**config.mk**
```make
export PLATFORM = ihp-sg13g2
export DESIGN_NAME = prco_lsu_wb
export DESIGN_NICKNAME = d
export VERILOG_FILES = /design/src/rtl/prco_lsu_wb.sv
export SDC_FILE = /design/constraint.sdc
export NUM_CORES = 1
export LEC_CHECK = 0
export BUFFER_PORTS_ARGS = -buffer_cell sg13g2_buf_1
export CORE_MARGIN = 24
export CORE_UTILIZATION = 51
export DETAILED_ROUTE_END_ITERATION = 8
export PLACE_DENSITY = 0.82
export RECOVER_POWER = 25
export SLEW_MARGIN = 20
export SYNTH_ARGS = -nofsm -noshare
export SYNTH_HDL_FRONTEND = slang
export SYNTH_SLANG_ARGS = --single-unit
```
**constraint.sdc**
```tcl
create_clock -name i_clk -period 1.15 [get_ports i_clk]
set_input_delay 0.0575 -clock i_clk [delete_from_list [all_inputs] [get_ports i_clk]]
set_output_delay 0.0575 -clock i_clk [all_outputs]
set_load 0.05 [all_outputs]
```
**src/rtl/prco_lsu_wb.sv**
```systemverilog
// prco_lsu_wb: load/store and writeback stage of the PRCO core.
// It takes the ALU's registered result and does one of three things:
// a register-file write, a handshaked RAM load/store, or a PC redirect.
// A one-cycle q_done marks commit. q_busy holds off issue while a RAM
// access is outstanding.
module prco_lsu_wb #(
  parameter int unsigned REG_AW  = 3,
  parameter int unsigned TIMEOUT = 255
) (
  input  logic              i_clk,
  input  logic              i_rst_n,
  input  logic              i_ce_reg,
  input  logic              i_ce_ram,
  input  logic              i_should_branch,
  input  logic [4:0]        i_op,
  input  logic [15:0]       i_result,
  input  logic [15:0]       i_store_data,
  input  logic [REG_AW-1:0] i_rd,
  output logic              q_ram_req,
  output logic              q_ram_we,
  output logic [15:0]       q_ram_addr,
  output logic [15:0]       q_ram_wdata,
  input  logic              i_ram_ack,
  input  logic [15:0]       i_ram_rdata,
  output logic              q_reg_we,
  output logic [REG_AW-1:0] q_reg_waddr,
  output logic [15:0]       q_reg_wdata,
  output logic              q_pc_load,
  output logic [15:0]       q_pc_target,
  output logic              q_done,
  output logic              q_busy,
  output logic              q_err
);

  // Opcode encodings shared with the decoder.
  localparam logic [4:0] OP_NOP   = 5'h00;
  localparam logic [4:0] OP_CMP   = 5'h03;
  localparam logic [4:0] OP_LW    = 5'h08;
  localparam logic [4:0] OP_SW    = 5'h09;
  localparam logic [4:0] OP_JMP   = 5'h0A;
  localparam logic [4:0] OP_WRITE = 5'h0B;

  // The counter counts waiting edges after the request was raised.
  // Expiry at TIMEOUT-1 keeps the request up for exactly TIMEOUT cycles.
  localparam logic [7:0] CNT_LAST = 8'(TIMEOUT - 1);

  typedef enum logic {
    S_IDLE,
    S_MEM
  } state_t;

  state_t             state;
  logic [7:0]         count;
  logic [REG_AW-1:0]  mem_rd;
  logic               no_wb;

  // These opcodes commit without writing the register file.
  always_comb begin
    no_wb = (i_op == OP_CMP) || (i_op == OP_NOP) || (i_op == OP_WRITE);
  end

  assign q_busy = (state == S_MEM);

  // Sequencing of the register/branch path and the RAM handshake.
  always_ff @(posedge i_clk or negedge i_rst_n) begin
    if (!i_rst_n) begin
      state       <= S_IDLE;
      count       <= '0;
      mem_rd      <= '0;
      q_ram_req   <= 1'b0;
      q_ram_we    <= 1'b0;
      q_ram_addr  <= '0;
      q_ram_wdata <= '0;
      q_reg_we    <= 1'b0;
      q_reg_waddr <= '0;
      q_reg_wdata <= '0;
      q_pc_load   <= 1'b0;
      q_pc_target <= '0;
      q_done      <= 1'b0;
      q_err       <= 1'b0;
    end else begin
      q_reg_we  <= 1'b0;
      q_pc_load <= 1'b0;
      q_done    <= 1'b0;
      if (state == S_IDLE) begin
        if (i_ce_ram) begin
          // RAM path has priority over a simultaneous register-path enable.
          q_ram_addr  <= i_result;
          q_ram_wdata <= i_store_data;
          q_ram_we    <= (i_op == OP_SW);
          mem_rd      <= i_rd;
          q_ram_req   <= 1'b1;
          count       <= '0;
          state       <= S_MEM;
          if (i_ce_reg) begin
            q_err <= 1'b1;
          end
        end else if (i_ce_reg) begin
          q_done <= 1'b1;
          if (i_op == OP_JMP) begin
            if (i_should_branch) begin
              q_pc_load   <= 1'b1;
              q_pc_target <= i_result;
            end
          end else if (!no_wb) begin
            q_reg_we    <= 1'b1;
            q_reg_waddr <= i_rd;
            q_reg_wdata <= i_result;
          end
        end
      end else begin
        if (i_ce_reg || i_ce_ram) begin
          q_err <= 1'b1;
        end
        if (i_ram_ack) begin
          q_ram_req <= 1'b0;
          q_done    <= 1'b1;
          state     <= S_IDLE;
          if (!q_ram_we) begin
            q_reg_we    <= 1'b1;
            q_reg_waddr <= mem_rd;
            q_reg_wdata <= i_ram_rdata;
          end
        end else if (count == CNT_LAST) begin
          q_ram_req <= 1'b0;
          q_done    <= 1'b1;
          q_err     <= 1'b1;
          state     <= S_IDLE;
        end else begin
          count <= count + 8'd1;
        end
      end
    end
  end

endmodule

```
==> results of run 1 <==
[worst max-delay path, cell delays in order (launching register included)]
cell and delay (ns):
dfrbpq_1 0.22, nand3_1 0.18, or3_1 0.20, buf_4 0.09, a221oi_1 0.15, or3_1 0.12
[worst max path at each step]
stage | start | end | slack [ns] | cells past startpoint
after floorplan | q_busy$_DFF_PN0_ | q_reg_waddr[2]$_DFFE_PN0P_ | 0.05 | 6
after detailed placement | count[3]$_DFFE_PN0P_ | count[6]$_DFFE_PN0P_ | 0.06 | 5
after global routing | q_busy$_DFF_PN0_ | q_ram_addr[2]$_DFFE_PN0P_ | 0.02 | 4
final | count[6]$_DFFE_PN0P_ | count[1]$_DFFE_PN0P_ | 0.07 | 5
after CTS | count[4]$_DFFE_PN0P_ | count[0]$_DFFE_PN0P_ | 0.05 | 5
after global placement | q_busy$_DFF_PN0_ | q_ram_addr[4]$_DFFE_PN0P_ | 0.09 | 4
[sequential cells by signal, indices dropped and copies added, names as in the netlist, 3 cells and up]
| signal | cells |
|---|---|
| q_ram_wdata | 16 |
| mem_rd | 3 |
| q_ram_addr | 16 |
| q_reg_waddr | 3 |
| count | 8 |
| q_reg_wdata | 16 |
| q_pc_target | 16 |
[logic make-up (layout without fill, tap and decap cells)]
group / Yosys count / after routing
AO/OA/AOI/OAI: 18 / 18
XOR/XNOR: 2 / 2
buffers and inverters: 22 / 269
flip-flops: 85 / 85
multiplexers: 89 / 89
AND/OR/NAND/NOR: 49 / 49
[cell usage in the layout, fill, tap and decap left out, types with 4 or more instances in the layout]
master	n
buf_1	163
nor4_1	6
or3_1	8
nand3_1	6
inv_1	20
o21ai_1	9
mux2_1	89
or2_1	4
buf_2	8
buf_8	22
dlygate4sd3_1	53
nand2_1	6
a221oi_1	5
nor3_1	4
dfrbpq_1	84
[routing by layer]
layer | vias to the layer above | part of all wire [%] | GRT usage [%]
Metal1 | 1512 | - | -
Metal2 | 1393 | 56 | 22.0
Metal3 | 59 | 42 | 12.6
Metal4 | 0 | 1.5 | 0
Metal5 | - | 0 | 0
[where the power goes]
group / switching (W) / internal [W] / total (W)
Combinational: 0.00140 / 0.000762 / 0.00216
Sequential: 0.000201 / 0.00471 / 0.00491
Clock: 0.000801 / 0.00112 / 0.00192
Total: 0.00240 / 0.00659 / 0.00900
[what timing repair did]
action,4_1_cts,5_1_grt
hold buffers,52,1
gates resized for setup,0,1
endpoints found under the hold margin,64,1
setup endpoints to repair,0,7
setup buffers,0,2
[stage by stage]
stage / hold WS, ns / total power, W / worst slack [ns] / util, %
global placement: 0.229 / 0.00694 / 0.0921 / 62.8
global route: 0.000993 / 0.00930 / 0.0226 / 73.7
floorplan: 0.155 / 0.00636 / 0.0543 / -
detailed placement: 0.231 / 0.00699 / 0.0650 / 62.8
finish: 0.0118 / 0.00900 / 0.0661 / 73.7
CTS: 0.00185 / 0.00900 / 0.0497 / 73.4
[final cells by class]
| type | instances | area (µm²) |
|---|---|---|
| timing repair buffer | 228 | 2260 |
| multi-input combinational | 158 | 2350 |
| inverter | 9 | 49.0 |
| clock buffer | 21 | 421 |
| fill | 495 | 3320 |
| sequential | 85 | 4170 |
| clock inverter | 11 | 59.9 |
==> flow_metrics.env, run 1 <==
export IMPL_run_status="finished with violations"
export IMPL_violations="max-fanout violations"
export IMPL_max_slew_worst_pin_slew_ns=0.304
export IMPL_path_clk_slew_ns=0.04
export IMPL_cp_max_fo=5
export IMPL_die_h_um=163
export IMPL_n_antenna_cell=0
export IMPL_start_util_pct=53.8
export IMPL_worst_setup_path_end_kind="flip-flop"
export IMPL_grt_pass1_wl_um=24200
export IMPL_min_period_over_period_pct=94.2
export IMPL_vdd_drop_max_mv=17.4
export IMPL_fin_area_um2=9310
export IMPL_detailed_place_area_um2=7940
export IMPL_fin_skew_ns=0.00602
export IMPL_wl_metal2_um=9360
export IMPL_antenna_found_initial=0
export IMPL_setup_viol=0
export IMPL_ys_warn_count=1
export IMPL_routed_wl_um=16600
export IMPL_maxSlewViolCount=0
export IMPL_maxCapViolCount=0
export IMPL_synth_xor_area_share_pct=0.427
export IMPL_area_growth_pct=37.1
export IMPL_synthSimpleGateAreaFrac_pct=7.43
export IMPL_die_w_um=163
export IMPL_numClockSinks=85
export IMPL_first_pass_iters=4
export IMPL_grt_usage_pct=8.39
export IMPL_syn_inst=265
export IMPL_ys_seq_elements=85
export IMPL_routabilityCongestion=0.619
export IMPL_cts_root_buffer="buf_4"
export IMPL_crit_arrival_ns=1.30
export IMPL_drt_iter0_markers=200
export IMPL_synthTopCellsByCount="89 x mux2_1, 85 x dfrbpq_1, 9 x inv_1, 9 x o21ai_1, 8 x or3_1"
export IMPL_holdPathStages=3
export IMPL_critPathRequiredTime_ns=1.37
export IMPL_metal4_wirelength_um=252
export IMPL_io_buffers=135
export IMPL_holdCritPathClass="input port to flip-flop"
export IMPL_post_synth_top_count_cell="mux2_1"
export IMPL_synth_compound_area_share_pct=2.97
export IMPL_cts_tree="done"
export IMPL_dr_total_vias=2964
export IMPL_synth_comb_area_leader="multiplexers"
export IMPL_worstSkewPairLatency_ns=0.34
export IMPL_nWellTaps=0
export IMPL_synth_mux_area_share_pct=23.8
export IMPL_place_inst=425
export IMPL_fmax_ghz=0.923
export IMPL_syn_area_um2=6790
export IMPL_slew_limit_headroom_pct=87.9
export IMPL_critPathLaunchType="flip-flop"
export IMPL_grt_overflow=0
export IMPL_final_cells=512
export IMPL_dr_wl_metal3_um=6960
export IMPL_crit_type="flip-flop to flip-flop"
export IMPL_rsz0062_at_grt="no"
export IMPL_avgSynthCellArea_um2=25.6
export IMPL_via_per_inst=5.79
export IMPL_post_drt_wl_per_cell_um=32.4
export IMPL_io_pin_count=136
export IMPL_layout_drive_gt1_share_pct=7.42
export IMPL_layout_nets=561
export IMPL_grt_max_degree=17
export IMPL_synth_top_flop_cell="dfrbpq_1"
export IMPL_min_to="q_reg_wdata[2]$_DFFE_PN0P_"
export IMPL_synth_fp_nets=327
export IMPL_tns_ns=0
export IMPL_rows=29
export IMPL_die_area_um2=26700
export IMPL_drtAntennaViolNets=0
export IMPL_p_leak_nw=291
export IMPL_reg2reg_to="count[1]$_DFFE_PN0P_"
export IMPL_drc_errors=0
export IMPL_cts_inserted_buffers=17
export IMPL_clockBufferDepth=2
export IMPL_place_hpwl_um=11900
export IMPL_yosys_area_top_type="dfrbpq_1"
export IMPL_min_from="i_ram_rdata[2]"
export IMPL_grt_pass1_vias=3177
export IMPL_reg2reg_depth=5
export IMPL_r2r_slack_ns=0.07
export IMPL_hold_viol_final=0
export IMPL_fin_crit_ns=1.08
export IMPL_synth_top_area_share_pct=61.3
export IMPL_reg2reg_from="count[6]$_DFFE_PN0P_"
export IMPL_powerDensity_nw_per_um2=966
export IMPL_drv_fanout=1
export IMPL_yosysSeqAreaShare_pct=61.3
export IMPL_h_tree_depth=4
export IMPL_core_area_um2=12600
export IMPL_synth_distinct_cells=29
export IMPL_synth_area_leaders="dfrbpq_1 61%, mux2_1 24%, buf_8 1.7%, or3_1 1.5%, o21ai_1 1.2%"
No activity file was read; power rests on OpenSTA's default activity.
==> run 2, diff against run 1 <==
--- a/config.mk
+++ b/config.mk
@@ -6,7 +6,7 @@
 export NUM_CORES = 1
 export LEC_CHECK = 0
 export BUFFER_PORTS_ARGS = -buffer_cell sg13g2_buf_1
-export CORE_MARGIN = 24
+export CORE_MARGIN = 20
 export CORE_UTILIZATION = 51
 export DETAILED_ROUTE_END_ITERATION = 8
 export PLACE_DENSITY = 0.82
==> flow_metrics.env, run 2 (synthesis gave the netlist of run 1 again) <==
export IMPL_run_status="finished with violations"
export IMPL_violations="max-fanout violations"
export IMPL_min_period_over_period_pct=93.9
export IMPL_final_common_cell="buf_1"
export IMPL_maxSlewViolCount=0
export IMPL_grt_pass1_vias=3067
export IMPL_routabilityCongestion=0.553
export IMPL_dr_total_vias=2942
export IMPL_finalPower_w=0.00896
export IMPL_max_stage_delay_ns=0.24
export IMPL_final_cell_mix="172 x buf_1, 89 x mux2_1, 84 x dfrbpq_1, 47 x dlygate4sd3_1, 20 x inv_1"
export IMPL_start_util_pct=53.8
export IMPL_grt_pass1_wl_um=23800
export IMPL_drv_fanout=1
export IMPL_drtAntennaViolNets=0
export IMPL_antenna_found_initial=0
export IMPL_cts_root_buffer="buf_4"
export IMPL_critical_path_slowest_cell="or3_1"
export IMPL_die_h_um=155
export IMPL_fmax_ghz=0.926
export IMPL_dr_wl_metal3_um=6710
export IMPL_crit_chain="nand2b_1 > or3_1 > buf_4 > a221oi_1 > or3_1"
export IMPL_cp_max_fo=6
export IMPL_worstSkewPairLatency_ns=0.34
export IMPL_die_area_um2=24100
export IMPL_rows=29
export IMPL_grt_overflow=0
export IMPL_layout_drive_gt1_share_pct=6.65
export IMPL_p_leak_nw=294
export IMPL_first_pass_iters=4
export IMPL_max_slew_worst_pin_slew_ns=0.260
export IMPL_routed_wl_um=16100
export IMPL_cts_tree="done"
export IMPL_metal4_wirelength_um=338
export IMPL_r2r_slack_ns=0.07
export IMPL_setup_viol=0
export IMPL_crit_type="flip-flop to flip-flop"
export IMPL_crit_top_cell="or3_1"
export IMPL_io_buffers=135
export IMPL_hold_viol_final=0
export IMPL_maxCapViolCount=0
export IMPL_crit_family="simple AND/OR/NAND/NOR gates"
export IMPL_cts_inserted_buffers=17
export IMPL_layout_nets=560
export IMPL_fin_skew_ns=0.00451
export IMPL_clockBufferDepth=2
export IMPL_drt_iter0_markers=195
export IMPL_reg2reg_from="count[0]$_DFFE_PN0P_"
export IMPL_tns_ns=0
export IMPL_critPathRequiredTime_ns=1.37
export IMPL_die_w_um=155
export IMPL_wl_metal2_um=9060
export IMPL_io_pin_count=136
export IMPL_nWellTaps=0
export IMPL_crit_path_start="count[0]$_DFFE_PN0P_"
export IMPL_fin_crit_ns=1.08
export IMPL_vdd_drop_max_mv=12.4
export IMPL_drc_errors=0
export IMPL_h_tree_depth=4
export IMPL_grt_usage_pct=9.04
export IMPL_crit_arrival_ns=1.30
export IMPL_place_hpwl_um=11700
export IMPL_holdCritPathClass="input port to flip-flop"
export IMPL_path_clk_slew_ns=0.04
export IMPL_n_antenna_cell=0
export IMPL_grt_max_degree=17
export IMPL_post_drt_wl_per_cell_um=31.5
export IMPL_slew_limit_headroom_pct=89.6
export IMPL_via_per_inst=5.76
export IMPL_critPathLaunchType="flip-flop"
export IMPL_critPathBufInv=1
export IMPL_worst_setup_path_end_kind="flip-flop"
export IMPL_detailed_place_area_um2=7970
export IMPL_powerDensity_nw_per_um2=976
export IMPL_min_from="i_ram_rdata[0]"
export IMPL_rsz0062_at_grt="no"
export IMPL_core_area_um2=12600
export IMPL_numClockSinks=85
export IMPL_area_growth_pct=35.2
export IMPL_fin_area_um2=9180
## run 2: cell count changes in the layout (fill, tap and decap cells not counted)
cell and change:
buf_1 +9, dlygate4sd3_1 -6, buf_8 -4
## run 2: metrics by stage
stage / setup slack, ns / util, % / instances / hold slack (ns)
global placement: 0.124 / 63.1 / 430 / 0.245
finish: 0.0696 / 72.7 / 511 / 0.0118
detailed placement: 0.0562 / 63.1 / 430 / 0.239
global route: 0.00459 / 72.7 / 511 / 0.00702
floorplan: 0.0543 / - / 265 / 0.155
CTS: 0.0399 / 73.0 / 509 / 0.00248
## run 2: cell type report
class,instances,area [µm²]
fill,505,3450
clock buffer,21,421
timing repair buffer,227,2140
sequential,85,4170
inverter,9,49.0
multi-input combinational,158,2350
clock inverter,11,59.9
## run 2: report_power, final
group          total, W  switching (W)  internal, W
sequential      0.00493       0.000216      0.00471
combinational   0.00212        0.00138     0.000733
clock           0.00192       0.000800      0.00112
## run 2: metal layers
metal / vias up / global-route usage, % / share of wire [%]
Metal2: 1379 / 24.9 / 56
Metal4: 0 / 0 / 2.1
Metal3: 52 / 12.8 / 42
Metal5: - / 0 / 0
Metal1: 1511 / - / -
## run 2: path summary, 6_finish.rpt
kind                       cells after the start                          to
max                                            5        count[1]$_DFFE_PN0P_
max in group asynchronous                      3            q_busy$_DFF_PN0_
min reg2reg                                    1           q_err$_DFFE_PN0P_
min                                            3  q_reg_wdata[0]$_DFFE_PN0P_
min in group asynchronous                      1   q_ram_addr[4]$_DFFE_PN0P_
max reg2reg                                    5        count[1]$_DFFE_PN0P_
## run 2: tightest hold or removal path, cell delays in order
cell	delay (ns)
buf_1	0.05
mux2_1	0.09
mux2_1	0.09
## run 2: timing repair
item / in CTS / in global routing
endpoints found under the hold margin: 60 / 0
resized for setup: 0 / 0
setup buffers: 0 / 2
hold buffers: 47 / 0
endpoints found under the setup margin: 0 / 2
==> run 3, diff against run 2 <==
==> constraint.sdc (replaced) <==
create_clock -name i_clk -period 1.15 [get_ports i_clk]
set_input_delay 0.23 -clock i_clk [delete_from_list [all_inputs] [get_ports i_clk]]
set_output_delay 0.23 -clock i_clk [all_outputs]
set_load 0.05 [all_outputs]
==> flow_metrics.env, run 3 (synthesis gave the netlist of run 1 again) <==
export IMPL_h_tree_depth=4
export IMPL_worst_setup_path_end_kind="flip-flop"
export IMPL_routed_wl_um=14400
export IMPL_io_pin_count=136
export IMPL_holdCritPathClass="input port to flip-flop"
export IMPL_crit_arrival_ns=1.30
export IMPL_path_clk_slew_ns=0.03
export IMPL_start_util_pct=53.8
export IMPL_drtAntennaViolNets=0
export IMPL_via_per_inst=5.89
export IMPL_first_pass_iters=4
export IMPL_grt_pass1_wl_um=21600
export IMPL_area_growth_pct=25.9
export IMPL_fin_area_um2=8550
export IMPL_post_drt_wl_per_cell_um=30.9
export IMPL_switching_share_pct=26.2
export IMPL_pwr_share_clk_pct=21.2
export IMPL_cts_root_buffer="buf_4"
export IMPL_switching_power_w=0.00231
export IMPL_final_common_cell="buf_1"
export IMPL_core_area_um2=12600
export IMPL_finalPower_w=0.00882
export IMPL_die_w_um=155
export IMPL_critical_path_slowest_cell="or3_1"
export IMPL_critPathLaunchType="flip-flop"
export IMPL_detailed_place_area_um2=8180
export IMPL_p_int_w=0.00651
export IMPL_fillers=578
export IMPL_final_util_pct=67.7
export IMPL_drt_iter0_markers=119
export IMPL_n_antenna_cell=0
export IMPL_rows=29
export IMPL_drc_errors=0
export IMPL_cts_tree="done"
export IMPL_powerDensity_nw_per_um2=1030
export IMPL_layout_drive_gt1_share_pct=9.64
export IMPL_die_h_um=155
export IMPL_fmax_ghz=0.919
export IMPL_max_slew_worst_pin_slew_ns=0.265
export IMPL_whs_ns=0.0710
export IMPL_p_leak_nw=315
export IMPL_cts_inserted_buffers=17
export IMPL_antenna_found_initial=0
export IMPL_fin_skew_ns=0.00446
export IMPL_setup_viol=0
export IMPL_fin_crit_ns=1.09
export IMPL_rsz0062_at_grt="no"
export IMPL_nWellTaps=0
export IMPL_worstSkewPairLatency_ns=0.33
export IMPL_die_area_um2=24100
export IMPL_crit_chain="nand3_1 > or3_1 > buf_4 > a221oi_1 > or3_1"
export IMPL_max_stage_delay_ns=0.24
export IMPL_p_seq_share_pct=55.6
export IMPL_numClockSinks=85
export IMPL_maxSlewViolCount=0
export IMPL_hold_viol_final=0
export IMPL_crit_top_cell="or3_1"
export IMPL_dr_total_vias=2750
export IMPL_p_comb_share_pct=23.3
export IMPL_tns_ns=0
export IMPL_io_buffers=135
export IMPL_cp_max_fo=6
export IMPL_drv_fanout=1
export IMPL_grt_max_degree=17
export IMPL_grt_usage_pct=8.08
export IMPL_vdd_drop_max_mv=13.2
export IMPL_place_hpwl_um=11900
export IMPL_crit_type="flip-flop to flip-flop"
export IMPL_clockBufferDepth=2
export IMPL_run_status="finished with violations"
export IMPL_grt_overflow=0
export IMPL_final_cell_mix="165 x buf_1, 89 x mux2_1, 84 x dfrbpq_1, 22 x buf_8, 20 x inv_1"
export IMPL_slew_limit_headroom_pct=89.4
export IMPL_min_period_over_period_pct=94.6
export IMPL_layout_nets=516
export IMPL_violations="max-fanout violations"
export IMPL_critPathRequiredTime_ns=1.37
export IMPL_maxCapViolCount=0
export IMPL_grt_pass1_vias=2993
export IMPL_routabilityCongestion=0.556
[run 3: power by group through the flow]
stage	registers, W	logic [W]	clock network, W
2_1_floorplan	0.00578	0.000580	0
3_3_place_gp	0.00492	0.00206	0
3_5_place_dp	0.00494	0.00209	0
4_1_cts	0.00490	0.00210	0.00191
5_1_grt	0.00494	0.00216	0.00201
6_report	0.00490	0.00205	0.00187
[run 3: routing by layer]
metal	GRT usage, %	vias up	wire [µm]
Metal1	-	1425	-
Metal2	21.0	1287	7970
Metal3	12.3	38	6300
Metal4	0.0191	0	168
Metal5	0	-	0
[run 3: metrics by stage]
| step | worst slack [ns] | instances |
|---|---|---|
| 6_report | 0.0620 | 467 |
| 5_1_grt | 0.0211 | 467 |
| 4_1_cts | 0.00436 | 466 |
| 3_5_place_dp | -0.0169 | 434 |
| 3_3_place_gp | 0.0190 | 434 |
| 2_1_floorplan | 0.0543 | 265 |
[run 3: area by class of cell]
type | count | area, µm² | area share [%]
Sequential cell | 85 | 4170 | 48.7
Multi-Input combinational cell | 158 | 2350 | 27.5
Timing Repair Buffer | 183 | 1500 | 17.5
Clock buffer | 21 | 421 | 4.92
Clock inverter | 11 | 59.9 | 0.700
Inverter | 9 | 49.0 | 0.573
[run 3: what timing repair did]
item                       in CTS  in global routing
hold buffers                    0                  0
setup buffers                   0                  1
resized for setup               0                  2
setup endpoints to repair       0                  8
[run 3: path summary, 6_finish.rpt]
path	startpoint	endpoint	slack (ns)	depth (start not counted)
setup / recovery	count[3]$_DFFE_PN0P_	count[5]$_DFFE_PN0P_	0.06	5
hold reg to reg	q_err$_DFFE_PN0P_	q_err$_DFFE_PN0P_	0.29	1
max in group asynchronous	i_rst_n	q_ram_wdata[14]$_DFFE_PN0P_	0.35	3
hold / removal	i_should_branch	q_pc_load$_DFF_PN0_	0.07	3
min in group asynchronous	i_rst_n	q_reg_wdata[5]$_DFFE_PN0P_	0.23	1
setup reg to reg	count[3]$_DFFE_PN0P_	count[5]$_DFFE_PN0P_	0.06	5
[run 3: critical path: cells and delay by family, from the launching register on]
kind                   cells  cell delay [ns]
and+or+nand+nor            3             0.47
DFF                        1             0.23
AOI/OAI and AO/OA          1             0.15
buffers and inverters      1             0.12
